**src/rtl/product_accumulator_if.sv**
```systemverilog
// ---------------------------------------------------------------------------
// product_accumulator_if
//   Bundles the product-side and result-side handshakes of the
//   product_accumulator stage.
//   Parameters:
//     PW - product width, AW - accumulator width
//   Signals:
//     clear        synchronous abort of the current block (master -> slave)
//     in_valid     product/prod_signed are valid         (master -> slave)
//     in_ready     stage can accept a product            (slave  -> master)
//     product      multiplier result, PW bits            (master -> slave)
//     prod_signed  1: sign-extend product, 0: zero-extend (master -> slave)
//     out_valid    acc_out holds a completed block sum    (slave  -> master)
//     out_ready    consumer takes the result              (master -> slave)
//     acc_out      block sum, AW bits, two's complement   (slave  -> master)
//     overflow     sticky signed overflow of the block    (slave  -> master)
//     count        products accepted in the current block (slave  -> master)
// ---------------------------------------------------------------------------
interface product_accumulator_if #(
  parameter int PW = 16,
  parameter int AW = 24
);
  logic          clear;
  logic          in_valid;
  logic          in_ready;
  logic [PW-1:0] product;
  logic          prod_signed;
  logic          out_valid;
  logic          out_ready;
  logic [AW-1:0] acc_out;
  logic          overflow;
  logic [7:0]    count;

  modport master (
    output clear, in_valid, product, prod_signed, out_ready,
    input  in_ready, out_valid, acc_out, overflow, count
  );

  modport slave (
    input  clear, in_valid, product, prod_signed, out_ready,
    output in_ready, out_valid, acc_out, overflow, count
  );
endinterface

```
**src/rtl/product_accumulator.sv**
```systemverilog
// ---------------------------------------------------------------------------
// product_accumulator
//   Sums blocks of N multiplier products into a wide two's-complement
//   accumulator and presents each block sum on a registered valid/ready
//   output. Each product is sign- or zero-extended as selected by
//   prod_signed. A sticky flag records signed overflow within the block;
//   the accumulator itself wraps.
//   Parameters:
//     PW - product width, AW - accumulator width (AW > PW),
//     N  - products per block (1..255)
//   Ports:
//     clk  - rising-edge clock
//     rst  - asynchronous active-high reset
//     bus  - slave side of product_accumulator_if (handshakes, clear,
//            product input, block result, overflow, count)
// ---------------------------------------------------------------------------
module product_accumulator #(
  parameter int PW = 16,
  parameter int AW = 24,
  parameter int N  = 4
) (
  input  logic                  clk,
  input  logic                  rst,
  product_accumulator_if.slave  bus
);

  typedef enum logic {
    ACC  = 1'b0,
    DONE = 1'b1
  } state_t;

  localparam logic [7:0] BLOCK_LEN = 8'(N);

  state_t        state_q, state_d;
  logic [AW-1:0] acc_q, acc_d;
  logic [7:0]    count_q, count_d;
  logic          overflow_q, overflow_d;

  logic [AW-1:0] ext;
  logic [AW:0]   sum;
  logic          add_ovf;

  // Extend the product, then add with one guard bit: when the guard bit and
  // the AW-bit sign disagree, both operands had equal signs and the
  // truncated result flipped sign.
  always_comb begin
    ext     = bus.prod_signed ? {{(AW-PW){bus.product[PW-1]}}, bus.product}
                              : {{(AW-PW){1'b0}}, bus.product};
    sum     = {acc_q[AW-1], acc_q} + {ext[AW-1], ext};
    add_ovf = sum[AW] ^ sum[AW-1];
  end

  // Next-state logic. clear outranks everything else, including an output
  // handshake in the same cycle, which leaves the same zeroed ACC state.
  // A product is consumed only in ACC; the accept that completes the block
  // moves to DONE, where the result holds until the consumer takes it.
  always_comb begin
    state_d    = state_q;
    acc_d      = acc_q;
    count_d    = count_q;
    overflow_d = overflow_q;
    if (bus.clear) begin
      state_d    = ACC;
      acc_d      = '0;
      count_d    = '0;
      overflow_d = 1'b0;
    end else begin
      case (state_q)
        ACC: begin
          if (bus.in_valid) begin
            acc_d      = sum[AW-1:0];
            count_d    = count_q + 8'd1;
            overflow_d = overflow_q | add_ovf;
            if (count_d == BLOCK_LEN) begin
              state_d = DONE;
            end
          end
        end
        DONE: begin
          if (bus.out_ready) begin
            state_d    = ACC;
            acc_d      = '0;
            count_d    = '0;
            overflow_d = 1'b0;
          end
        end
        default: state_d = ACC;
      endcase
    end
  end

  // State registers; reset discards any partial block immediately.
  always_ff @(posedge clk or posedge rst) begin
    if (rst) begin
      state_q    <= ACC;
      acc_q      <= '0;
      count_q    <= '0;
      overflow_q <= 1'b0;
    end else begin
      state_q    <= state_d;
      acc_q      <= acc_d;
      count_q    <= count_d;
      overflow_q <= overflow_d;
    end
  end

  // Outputs come only from registers or the state decode.
  always_comb begin
    bus.in_ready  = (state_q == ACC);
    bus.out_valid = (state_q == DONE);
    bus.acc_out   = acc_q;
    bus.overflow  = overflow_q;
    bus.count     = count_q;
  end

endmodule

```
**src/flat_wrapper.sv**
```systemverilog
// flat-port wrapper written by rule: the top's interface ports become plain ports
module product_accumulator_flat 
#(
  parameter int PW = 16,
  parameter int AW = 24,
  parameter int N  = 4
)
  (clk, rst, bus_clear, bus_in_valid, bus_product, bus_prod_signed, bus_out_ready, bus_in_ready, bus_out_valid, bus_acc_out, bus_overflow, bus_count);
  product_accumulator_if #(.PW(PW), .AW(AW)) bus_i ();
  input  logic clk;
  input  logic rst;
  input wire logic [$bits(bus_i.clear)-1:0] bus_clear;
  input wire logic [$bits(bus_i.in_valid)-1:0] bus_in_valid;
  input wire logic [$bits(bus_i.product)-1:0] bus_product;
  input wire logic [$bits(bus_i.prod_signed)-1:0] bus_prod_signed;
  input wire logic [$bits(bus_i.out_ready)-1:0] bus_out_ready;
  output wire logic [$bits(bus_i.in_ready)-1:0] bus_in_ready;
  output wire logic [$bits(bus_i.out_valid)-1:0] bus_out_valid;
  output wire logic [$bits(bus_i.acc_out)-1:0] bus_acc_out;
  output wire logic [$bits(bus_i.overflow)-1:0] bus_overflow;
  output wire logic [$bits(bus_i.count)-1:0] bus_count;
  assign bus_i.clear = bus_clear;
  assign bus_i.in_valid = bus_in_valid;
  assign bus_i.product = bus_product;
  assign bus_i.prod_signed = bus_prod_signed;
  assign bus_i.out_ready = bus_out_ready;
  assign bus_in_ready = bus_i.in_ready;
  assign bus_out_valid = bus_i.out_valid;
  assign bus_acc_out = bus_i.acc_out;
  assign bus_overflow = bus_i.overflow;
  assign bus_count = bus_i.count;
  product_accumulator #(.PW(PW), .AW(AW), .N(N)) u_core (.clk(clk), .rst(rst), .bus(bus_i));
endmodule
```
**config.mk**
```make
export PLATFORM = ihp-sg13g2
export DESIGN_NAME = product_accumulator_flat
export DESIGN_NICKNAME = d
export VERILOG_FILES = /design/src/rtl/product_accumulator_if.sv /design/src/rtl/product_accumulator.sv /design/src/flat_wrapper.sv
export SDC_FILE = /design/constraint.sdc
export NUM_CORES = 1
export LEC_CHECK = 0
export ABC_AREA = 1
export BUFFER_PORTS_ARGS = -buffer_cell sg13g2_buf_2
export CAP_MARGIN = 25
export CORE_MARGIN = 35
export CORE_UTILIZATION = 40
export DETAILED_ROUTE_END_ITERATION = 10
export MAX_ROUTING_LAYER = Metal4
export PLACE_DENSITY = 0.68
export SLEW_MARGIN = 25
export SYNTH_ARGS = -nofsm -noshare
export SYNTH_HDL_FRONTEND = slang
export SYNTH_SLANG_ARGS = --single-unit
```
**constraint.sdc**
```tcl
create_clock -name clk -period 3 [get_ports clk]
set_input_delay 0 -clock clk [delete_from_list [all_inputs] [get_ports clk]]
set_output_delay 0 -clock clk [all_outputs]
set_load 0.02 [all_outputs]
```
==> Word level (Yosys, flattened, before mapping) <==
Index checks and enable logic that the tools add are counted.
{ "classes": {"n_reduce_logical": 1, "bitwise": 3, "eq_ne": 3, "add_sub_neg": 2, "n_mux": 18} }
{ "op_table": {"columns": ["cell", "count"], "rows": [
  ["$mux W24", 4],
  ["$pmux W24 S2", 1],
  ["$add A24 B24 Y25", 1],
  ["$mux W8", 3],
  ["$pmux W8 S2", 1],
  ["$add A8 B1 Y8 const B", 1],
  ["$eq A8 B3 Y1 const B", 1],
  ["$mux W1", 7],
  ["$ne A3 B3 Y1 const B", 2],
  ["$pmux W1 S2", 2],
  ["$reduce_and A2 Y1", 1],
  ["$not A1 Y1", 1],
  ["$or A1 B1 Y1", 1],
  ["$xor A1 B1 Y1", 1]
]} }
{ "totals": {"output_inout_bits": 35, "register_bits": 34, "elab_cells": 31, "inputBits": 22} }

==> Depth between registers and ports, before layout <==
Gate-level depths: netlist (run 1).
{ "logic_depth": {"ltp_word": 7, "ltp_mapped": 28, "ltp_nobuf": 28} }

==> Worst setup path after synthesis (run 1) <==
No wires, ideal clock.
{ "synth_path": {"path_type": "register -> register", "start": "reg u_core.acc_q[0] (netlist: u_core.bus.acc_out[0])", "end": "reg u_core.acc_q[21] (netlist: u_core.bus.acc_out[21])", "path_buffers": 0, "setup_time_ns": 0.122, "slack_ns": 1.034, "period_less_slack_ns": 1.966, "path_stages_with_launch": 26, "t_required_ns": 2.878, "arrival_time_ns": 1.844, "cell_sequence": "dfrbpq_1 > nand2_2 > o21ai_1 > nand2_2 > nand2_2 > nand2_2 > nand2_2 > nand2_2 > nand2_2 > nand2_2 > nand2_2 > nand3_1 > nand2_2 > nand3_1 > nand2_2 > nand3_1 > nand2_2 > nand2_2 > nand2_2 > nand3_1 > a21oi_1 > nand2_1 > nand2_2 > a21oi_1 > o21ai_1 > nand2_1"} }
{ "synth_via": {"elab_chain_cells": 4} }
{ "synth_lines": {"columns": ["item", "line_no", "rtl"], "rows": [
  ["start, declared", "product_accumulator.sv:35", "logic [AW-1:0] acc_q, acc_d;"],
  ["start signal, assigned", "product_accumulator.sv:96", "acc_q <= '0;"],
  ["start signal, assigned", "product_accumulator.sv:101", "acc_q <= acc_d;"],
  ["$add A24 B24 Y25", "product_accumulator.sv:49", "sum = {acc_q[AW-1], acc_q} + {ext[AW-1], ext};"],
  ["$mux W24", "product_accumulator.sv:70", "if (bus.in_valid) begin"],
  ["$pmux W24 S2", "product_accumulator.sv:68", "case (state_q)"],
  ["$mux W24", "product_accumulator.sv:62", "if (bus.clear) begin"]
]} }
No other way between the ends. The select of a mux whose other input is x is not followed.
A chain may end at the register's enable or synchronous reset.

==> Worst setup path after layout (run 1) <==
{ "layout_path": {"start": "reg u_core.acc_q[0] (netlist: u_core.bus.acc_out[0])", "end": "reg u_core.acc_q[23] (netlist: u_core.bus.acc_out[23])"} }
The elaborated chain is that of the path after synthesis.

==> reports/qor.txt, run 1 <==
clock latency on the worst-skew pair = 0.23 ns
register share of total power = 0.564
Crit Path Category = reg -> reg
Die X = 174 um
worst vdd ir = 2.55 mV
Vias = 2331
wire length on Metal4 = 238 um
overall routing resource usage = 0.0595
setup slack after layout = 0.865 ns
most common cell after layout, fill and taps aside = nand2_1
GRT overflow = 0
num ports = 57
drt pass-1 iters = 4
commonest cells after routing, fill and taps aside = nand2_1, buf_2, inv_1
syn nets = 368
Mean Syn Cell Area = 12.4 um^2
setup TNS = 0 ns
vias in the first global route = 2309
via-per-instance ratio = 5.45
Tot Pwr = 1310 uW
Req. time, crit path = 3.09 ns
die height = 174 um
Metal2 Wirelength = 5000 um
max-cap violation count = 0
ant diodes = 0
post-synthesis simple-gate area fraction = 0.332
XOR/XNOR share of the synthesized area = 0.0505
Fin Clk Skew = 0.00414 ns
CTS tree = built
initial core utilization = 0.423
Mapped Cells = 346
compound-cell area share of the yosys netlist = 0.160
Synth top area share = 0.387
post-CTS setup buffer count = 0
largest net degree at the start of global routing = 9
Area Overhead vs Synth = 17.6%
Slew headroom = 0.871
Slew @ Worst Pin = 0.323 ns
synthesis warning total = 1
Seq/Total Area, Yosys = 0.387
Resized Gates After CTS = 0
GPL Wtd Cong = 0.665
clock share of power = 0.179
Netlist Area Pre-Place = 4310 um^2
drt first-iter violations = 96
filler instances = 655
Final Hold Fails = 0
WL per Instance = 22.9 um
post-synth top area cell = dfrbpq_1
min-delay worst type = in -> reg
#FFs+latches synth = 34
CTS sink cnt = 34
Leak = 0.338 uW
Clk pin slew, worst setup/hold paths = 0.04 ns
Core Region = 10200 um^2
largest family of logic cells by synthesized area = simple AND/OR/NAND/NOR gates
final hold slack = 0.0644 ns
Final Net Count = 446
Synth Flop Type = dfrbpq_1
Post-Place Worst Slack = 0.868 ns
clk buf depth = 2
routed wire length = 9800 um
n_taps = 0
Comb pwr share = 0.257
H-tree depth = 3
startpoint types = flip-flop
power density over the cells = 258 nW/um^2
Synth area leaders = dfrbpq_1, nand2_1, o21ai_1
share of layout cells above drive strength 1 = 0.210
final period utilization = 0.712
FP Rows = 26
switch share = 0.281
Core Util, Final = 0.497
detailed-route DRC error count = 0
max-fanout violation count = 0
Slew Limit Fails = 0
worst path arrival time = 2.22 ns
min cycle time layout = 2.13 ns
Crit. End Element = flip-flop
port bufs = 56
Die ar. = 30200 um^2
DP HPWL = 8030 um
status = finished, final reports clean
switching pwr = 367 uW
RSZ-0062 raised after global routing = false
cts hold-fix bufs = 3
first-pass GRT wire length = 14800 um
Final setup viols = 0
total CTS buffers = 9
clk root buf = buf_4
post-route ant nets = 0
routed wl Metal3 = 4560 um
Int Power = 939 uW
antenna violations before repair = 0
post-synth cell types = 24
Max Fclk = 0.468 GHz
mux cell area share after synthesis = 0
CP max FO = 4
-- cell type report --
type / count / area [um^2] / share of cell area
multi-input combinational: 262 / 2340 / 0.462
inverter: 45 / 247 / 0.0487
timing repair buffer: 72 / 651 / 0.129
clock buffer: 9 / 131 / 0.0258
clock inverter: 6 / 32.7 / 0.00644
sequential: 34 / 1670 / 0.329
-- routing by layer --
metal,GRT usage,vias up,part of all wire
Metal3,0.0726,36,0.47
Metal1,-,1295,-
Metal2,0.103,1000,0.51
Metal5,-,-,0
Metal4,0,0,0.024
-- cell usage after synthesis (5+ instances only) --
library cell   n
nand2_1       66
inv_1         44
o21ai_1       42
nor2_1        41
dfrbpq_1      34
a21oi_1       27
nand2_2       24
nand3_1       17
xnor2_1        9
nand2b_1       6
nor2b_1        6
xor2_1         6
and2_1         5
-- power by group through the flow --
stage / Sequential (uW) / Clock (uW) / Combinational, uW
3_3_place_gp: 740 / 0 / 335
5_1_grt: 741 / 256 / 378
2_1_floorplan: 772 / 0 / 192
4_1_cts: 737 / 240 / 343
6_report: 736 / 234 / 336
3_5_place_dp: 743 / 0 / 339
-- cell families after synthesis --
group / after synthesis
simple gates: 173
compound gates: 74
buf+inv: 50
flops: 34
xor+xnor: 15
-- flip-flops by register name, summed over array words and instances, names as in the netlist --
register and count:
u_core.bus.overflow 1, u_core.bus.acc_out 24, u_core.bus.count 8, u_core.bus.out_valid 1
-- through the flow --
| stage | cell area [um^2] | std cells |
|---|---|---|
| finish | 5070 | 428 |
| global route | 5070 | 428 |
| CTS | 5070 | 428 |
| detailed placement | 4860 | 410 |
| global placement | 4860 | 410 |
| floorplan | 4310 | 346 |
-- worst max-delay path: stages (launching register included) --
cell      delay, ns
dfrbpq_1       0.21
nand2_2        0.08
o21ai_1        0.15
nand2_2        0.08
nand2_2        0.05
nand2_2        0.05
nand2_2        0.04
nand2_2        0.06
nand2_2        0.04
nand2_2        0.06
nand2_2        0.04
nand3_1        0.15
nand2_2        0.06
nand3_1        0.12
nand2_2        0.06
nand3_1        0.08
nand2_2        0.06
nand2_2        0.05
nand2_2        0.05
nand3_1        0.10
nand2_1        0.07
nand2_1        0.07
nand2_2        0.05
nand2_2        0.05
a21o_1         0.12
o21ai_1        0.04
-- final timing paths --
path	start	end	slack, ns	cells after the start
max	u_core.bus.acc_out[0]$_DFFE_PP0P_	u_core.bus.acc_out[23]$_DFFE_PP0P_	0.87	25
min	bus_product[7]	u_core.bus.acc_out[7]$_DFFE_PP0P_	0.06	4
max reg2reg	u_core.bus.acc_out[0]$_DFFE_PP0P_	u_core.bus.acc_out[23]$_DFFE_PP0P_	0.87	25
min reg2reg	u_core.bus.overflow$_DFFE_PP0P_	u_core.bus.overflow$_DFFE_PP0P_	0.32	2
max in group asynchronous	rst	u_core.bus.acc_out[5]$_DFFE_PP0P_	2.33	4
min in group asynchronous	rst	u_core.bus.count[3]$_DFFE_PP0P_	0.11	2
(Power assumes the default switching activity.)
==> inputs of run 2 (changes only) <==
--- a/config.mk
+++ b/config.mk
@@ -12,7 +12,7 @@
 export CORE_UTILIZATION = 40
 export DETAILED_ROUTE_END_ITERATION = 10
 export MAX_ROUTING_LAYER = Metal4
-export PLACE_DENSITY = 0.68
+export PLACE_DENSITY = 0.71
 export SLEW_MARGIN = 25
 export SYNTH_ARGS = -nofsm -noshare
 export SYNTH_HDL_FRONTEND = slang
==> constraint.sdc (replaced) <==
create_clock -name clk -period 1.8 [get_ports clk]
set_input_delay 0 -clock clk [delete_from_list [all_inputs] [get_ports clk]]
set_output_delay 0 -clock clk [all_outputs]
set_load 0.02 [all_outputs]
==> run 2 against run 1 <==
  * The flow now finishes with violations (setup timing)
  * Sequential share of layout area down 3.9 points
  * Worst hold slack lost 0.027 ns
  * Non-clock buffer count up 84
  * Critical path depth unchanged
  * Cell count is 20% higher
  * Global-route usage increased by 1.1 points
  * Count of clock-buffer cells in the layout rose by 1
  * Routed wire length grew 16%
  * Sequential power rose by 66%
  * Via count is 20% higher
  * Sequential cell count unchanged
  * Critical path type unchanged
  * Critical endpoint unchanged
  * Largest cell class unchanged
==> reports/qor.txt, run 2 (synthesis results as in run 1) <==
status = finished with violations
Crit. End Element = flip-flop
switching pwr = 691 uW (+88%)
port bufs = 56 (unchanged)
FP Rows = 26 (unchanged)
power density over the cells = 411 nW/um^2 (+59%)
max-fanout violation count = 0 (unchanged)
register share of total power = 0.515 (-0.049)
FF-to-FF Start = u_core.bus.acc_out[0]$_DFFE_PP0P_
Final setup viols = 14 (+14)
GRT overflow = 0 (unchanged)
largest net degree at the start of global routing = 9 (unchanged)
Comb pwr share = 0.317 (+0.060)
initial core utilization = 0.423 (unchanged)
GPL Wtd Cong = 0.625 (-6.0%)
startpoint types = flip-flop
routed wire length = 11300 um (+16%)
Slew headroom = 0.879 (+0.00804)
Slew @ Worst Pin = 0.303 ns (-0.0202 ns)
Die X = 174 um (unchanged)
commonest cells after routing, fill and taps aside = buf_1, buf_2, nand2_1
overall routing resource usage = 0.0708 (+0.0113)
Core Util, Final = 0.566 (+0.0686)
final hold slack = 0.0377 ns (-0.0268 ns)
Clk pin slew, worst setup/hold paths = 0.04 ns (about the same)
antenna violations before repair = 0 (unchanged)
Int Power = 1680 uW (+79%)
Slew Limit Fails = 0 (unchanged)
CTS tree = built
Crit. Startpoint = u_core.bus.acc_out[0]$_DFFE_PP0P_
Max Fclk = 0.475 GHz (+1.4%)
clock share of power = 0.167 (-0.012)
DP HPWL = 8330 um (+3.8%)
post-route ant nets = 0 (unchanged)
vias in the first global route = 2865 (+24%)
Crit Path Category = reg -> reg
setup slack after layout = -0.305 ns (-1.17 ns)
ant diodes = 0 (unchanged)
total CTS buffers = 9 (unchanged)
Fin Clk Skew = 0.00686 ns (+0.00272 ns)
switch share = 0.291 (+0.0106)
Vias = 2804 (+20%)
CTS sink cnt = 34 (unchanged)
Final Net Count = 530 (+19%)
CP max FO = 2 (-2)
detailed-route DRC error count = 0 (unchanged)
Req. time, crit path = 1.89 ns (-1.20 ns)
via-per-instance ratio = 5.47 (+0.36%)
Final Hold Fails = 0 (unchanged)
share of layout cells above drive strength 1 = 0.218 (+0.00804)
max-cap violation count = 0 (unchanged)
H-tree depth = 3 (unchanged)
Area Overhead vs Synth = 33.9%
clk buf depth = 2 (unchanged)
critical hold path startpoint = bus_product[0]
RSZ-0062 raised after global routing = true
failing checks = setup timing
setup TNS = -2.96 ns (-2.96 ns)
worst path arrival time = 2.19 ns (-0.03 ns)
clk root buf = buf_4
die height = 174 um (unchanged)
clock latency on the worst-skew pair = 0.23 ns (about the same)
worst vdd ir = 4.17 mV (+64%)
first-pass GRT wire length = 17900 um (+21%)
min-delay worst type = in -> reg
Die ar. = 30200 um^2 (unchanged)
Leak = 0.305 uW (-9.8%)
number of flip-flops in the largest register = 24 (unchanged)
WL per Instance = 22.1 um (-3.5%)
min cycle time layout = 2.10 ns (-0.0300 ns)
most common cell after layout, fill and taps aside = buf_1
n_taps = 0 (unchanged)
drt pass-1 iters = 4 (unchanged)
num ports = 57 (unchanged)
Core Region = 10200 um^2 (unchanged)
filler instances = 599 (-8.5%)
drt first-iter violations = 177 (+84%)
final period utilization = 1.17 (+0.458)
[run 2: per-layer routing]
metal,vias to the layer above,global-route usage,part of all wire,routed length (um)
Metal1,1463,-,-,-
Metal2,1252,0.132,0.52,5920
Metal3,89,0.0751,0.41,4700
Metal4,0,0.00472,0.063,718
Metal5,-,-,0,0
[run 2: final timing paths]
kind / slack [ns] / end / depth (start not counted)
worst max-delay path: -0.30 / u_core.bus.acc_out[23]$_DFFE_PP0P_ / 25
worst min-delay path: 0.04 / u_core.bus.acc_out[0]$_DFFE_PP0P_ / 4
worst max register to register: -0.30 / u_core.bus.acc_out[23]$_DFFE_PP0P_ / 25
worst min register to register: 0.31 / u_core.bus.overflow$_DFFE_PP0P_ / 2
max in group asynchronous: 1.34 / u_core.bus.count[0]$_DFFE_PP0P_ / 3
min in group asynchronous: 0.13 / u_core.bus.acc_out[18]$_DFFE_PP0P_ / 2
[run 2: final cells by class]
type,instances,area [um^2],area share
Clock buffer,10,138,0.0239
Multi-Input combinational cell,262,2400,0.415
Sequential cell,34,1670,0.289
Clock inverter,6,32.7,0.00566
Timing Repair Buffer,156,1280,0.222
Inverter,45,249,0.0431
[run 2: repair_timing]
| action | CTS | global route |
|---|---|---|
| pin swaps | 7 | 4 |
| resized for setup | 6 | 16 |
| hold buffers | 2 | 0 |
| setup buffers | 69 | 9 |
| hold endpoints to repair | 1 | 0 |
| gates cloned | 0 | 0 |
| setup endpoints to repair | 10 | 19 |
[run 2: power by group through the flow]
stage	logic, uW	clock network [uW]	registers [uW]
2_1_floorplan	320	0	1290
3_5_place_dp	610	0	1240
6_report	752	397	1220
5_1_grt	836	439	1230
3_3_place_gp	598	0	1230
4_1_cts	719	403	1220
[run 2: stage by stage]
| step | total power, uW | setup slack (ns) | cell area [um^2] | instances |
|---|---|---|---|---|
| after floorplan | 1610 | -0.115 | 4310 | 346 |
| after global placement | 1830 | -0.130 | 5050 | 437 |
| after detailed placement | 1850 | -0.232 | 5050 | 437 |
| after CTS | 2340 | -0.203 | 5760 | 522 |
| after global routing | 2510 | -0.497 | 5770 | 513 |
| final | 2370 | -0.305 | 5770 | 513 |
[run 2: worst max-delay path: stages, from the launching register on]
cell,delay (ns)
dfrbpq_2,0.19
nand2_2,0.05
o21ai_1,0.14
nand2_2,0.09
nand2_2,0.05
nand2_2,0.06
nand2_2,0.05
nand2_2,0.06
nand2_2,0.04
nand2_2,0.05
nand2_2,0.04
nand3_1,0.12
nand2_2,0.07
nand3_1,0.14
nand2_2,0.06
nand3_1,0.09
nand2_2,0.06
nand2_2,0.05
nand2_2,0.04
nand3_1,0.14
nand2_2,0.07
nand2_2,0.06
nand2_2,0.04
nand2_2,0.05
a21o_1,0.11
o21ai_1,0.04
==> inputs of run 3 (changes only) <==
--- a/config.mk
+++ b/config.mk
@@ -11,6 +11,7 @@
 export CORE_MARGIN = 35
 export CORE_UTILIZATION = 40
 export DETAILED_ROUTE_END_ITERATION = 10
+export GPL_TIMING_DRIVEN = 0
 export MAX_ROUTING_LAYER = Metal4
 export PLACE_DENSITY = 0.71
 export SLEW_MARGIN = 25
==> run 3 against run 2 <==
  * The run still ends with setup timing unresolved
  * Die area unchanged
  * Sequential power hardly changed
  * Sequential share of layout area rose by 0.49 points
  * Critical path depth grew 3
  * Combinational power down 6.1%
  * First-iteration DRC count up 19%
  * Core utilization shrank 0.89 points
  * Non-clock buffer count decreased by 17
  * Count of clock-buffer cells in the layout unchanged
  * Worst hold slack better by 0.0098 ns
  * Sequential cell count unchanged
  * Largest cell class unchanged
  * Highest routed layer unchanged
==> reports/qor.txt, run 3 (synthesis results as in run 1) <==
max-cap violation count = 0 (unchanged)
Final Net Count = 513 (-3.2%)
Fin Clk Skew = 0.00675 ns (-0.000111 ns)
worst vdd ir = 7.86 mV (+88%)
CTS sink cnt = 34 (unchanged)
clk root buf = buf_4
RSZ-0062 raised after global routing = true
final period utilization = 1.18 (+0.0117)
Comb pwr share = 0.302 (-0.015)
setup TNS = -2.75 ns (+0.208 ns)
Critical Path Max Stage Delay = 0.21 ns (+0.02 ns)
most common cell after layout, fill and taps aside = buf_1
Clk pin slew, worst setup/hold paths = 0.04 ns (about the same)
setup slack after layout = -0.326 ns (-0.0210 ns)
Die X = 174 um (unchanged)
switching pwr = 694 uW (+0.50%)
post-route ant nets = 0 (unchanged)
vias in the first global route = 2804 (-2.1%)
startpoint types = flip-flop
fin cells = 496 (-3.3%)
detailed-route DRC error count = 0 (unchanged)
r2r endpoint = u_core.bus.acc_out[22]$_DFFE_PP0P_
Critical Path Sink = u_core.bus.acc_out[22]$_DFFE_PP0P_
port bufs = 56 (unchanged)
FF-to-FF Start = u_core.bus.acc_out[1]$_DFFE_PP0P_
H-tree depth = 3 (unchanged)
Die ar. = 30200 um^2 (unchanged)
Slew headroom = 0.897 (+0.0174)
ant diodes = 0 (unchanged)
register share of total power = 0.527 (+0.012)
total CTS buffers = 9 (unchanged)
Crit. Startpoint = u_core.bus.acc_out[1]$_DFFE_PP0P_
clk buf depth = 2 (unchanged)
Area Overhead vs Synth = 31.8%
Core Region = 10200 um^2 (unchanged)
CTS tree = built
Crit Path Category = reg -> reg
placed instance count = 414 (-5.3%)
drt first-iter violations = 211 (+19%)
via-per-instance ratio = 5.68 (+3.9%)
clock share of power = 0.172 (+0.005)
Tot Pwr = 2340 uW (-1.3%)
number of flip-flops in the largest register = 24 (unchanged)
num ports = 57 (unchanged)
FP Rows = 26 (unchanged)
routed wire length = 12100 um (+6.4%)
GRT overflow = 0 (unchanged)
most frequent cell on the critical path = nand2_2
initial core utilization = 0.423 (unchanged)
Post-Place Worst Slack = -0.399 ns (-0.167 ns)
commonest cells after routing, fill and taps aside = buf_1, buf_2, nand2_1
CP max FO = 4 (+2)
DP HPWL = 8260 um (-0.85%)
clock latency on the worst-skew pair = 0.22 ns (about the same)
die height = 174 um (unchanged)
Slew @ Worst Pin = 0.259 ns (-0.0435 ns)
Vias = 2818 (+0.50%)
n_taps = 0 (unchanged)
Final Hold Fails = 0 (unchanged)
overall routing resource usage = 0.0747 (+0.00385)
share of layout cells above drive strength 1 = 0.248 (+0.0297)
drt pass-1 iters = 4 (unchanged)
antenna violations before repair = 0 (unchanged)
power density over the cells = 412 nW/um^2 (+0.24%)
switch share = 0.297 (+0.00543)
R2R setup slack = -0.33 ns (-0.02 ns)
status = finished with violations
Req. time, crit path = 1.91 ns (+0.02 ns)
Leak = 0.312 uW (+2.3%)
slowest cell on the critical path = dfrbpq_2
GPL Wtd Cong = 0.634 (+1.3%)
worst path arrival time = 2.23 ns (+0.04 ns)
Final setup viols = 12 (-2)
Crit. End Element = flip-flop
Core Util, Final = 0.557 (-0.00890)
min cycle time layout = 2.13 ns (+0.0210 ns)
failing checks = setup timing
Register-to-Register Path Depth = 28 (+12%)
largest net degree at the start of global routing = 9 (unchanged)
Max Fclk = 0.470 GHz (-0.99%)
Int Power = 1640 uW (-2.1%)
WL per Instance = 24.3 um (+10%)
min-delay worst type = in -> reg
first-pass GRT wire length = 18800 um (+4.9%)
max-fanout violation count = 0 (unchanged)
Slew Limit Fails = 0 (unchanged)
[run 3: per-stage QoR]
step,hold WS (ns),cell area (um^2)
2_1_floorplan,0.131,4310
3_3_place_gp,0.206,4820
3_5_place_dp,0.212,4910
4_1_cts,0.0469,5910
5_1_grt,0.0554,5680
6_report,0.0474,5680
[run 3: area by class of cell]
type	instances	area [um^2]
clock buffer	10	138
timing repair buffer	134	1120
multi-input combinational	262	2410
inverter	45	250
sequential	34	1670
fill	590	4510
buffer	5	54.4
clock inverter	6	32.7
[run 3: critical path, delay by kind of cell (launching register included)]
| family | cells | cell delay [ns] |
|---|---|---|
| compound gates | 1 | 0.13 |
| buf+inv | 1 | 0.11 |
| flops | 1 | 0.21 |
| simple gates | 26 | 1.56 |
[run 3: what timing repair did]
item / 4_1_cts / 5_1_grt
setup buffers: 107 / 12
hold buffers: 3 / 0
setup endpoints to repair: 10 / 23
gates resized for setup: 6 / 23
pin swaps: 11 / 9
hold endpoints to repair: 2 / 0
[run 3: how the worst min path moves through the flow]
stage                     cells after the start            from                            endpoint
after global routing                          4       bus_clear  u_core.bus.acc_out[18]$_DFFE_PP0P_
after detailed placement                      3   bus_out_ready      u_core.bus.out_valid$_DFF_PP0_
after floorplan                               2  bus_product[0]   u_core.bus.acc_out[0]$_DFFE_PP0P_
final                                         4       bus_clear  u_core.bus.acc_out[18]$_DFFE_PP0P_
after global placement                        3  bus_product[0]   u_core.bus.acc_out[0]$_DFFE_PP0P_
after CTS                                     4  bus_product[7]   u_core.bus.acc_out[7]$_DFFE_PP0P_
[run 3: power groups by stage]
| stage | combinational (uW) | sequential [uW] | clock (uW) |
|---|---|---|---|
| floorplan | 320 | 1290 | 0 |
| global placement | 554 | 1240 | 0 |
| detailed placement | 578 | 1240 | 0 |
| CTS | 715 | 1230 | 403 |
| global route | 781 | 1240 | 438 |
| finish | 706 | 1230 | 401 |
[run 3: per-layer routing]
metal	track usage	routed length, um
Metal4	0.00315	792
Metal2	0.147	6490
Metal5	-	0
Metal3	0.0744	4770
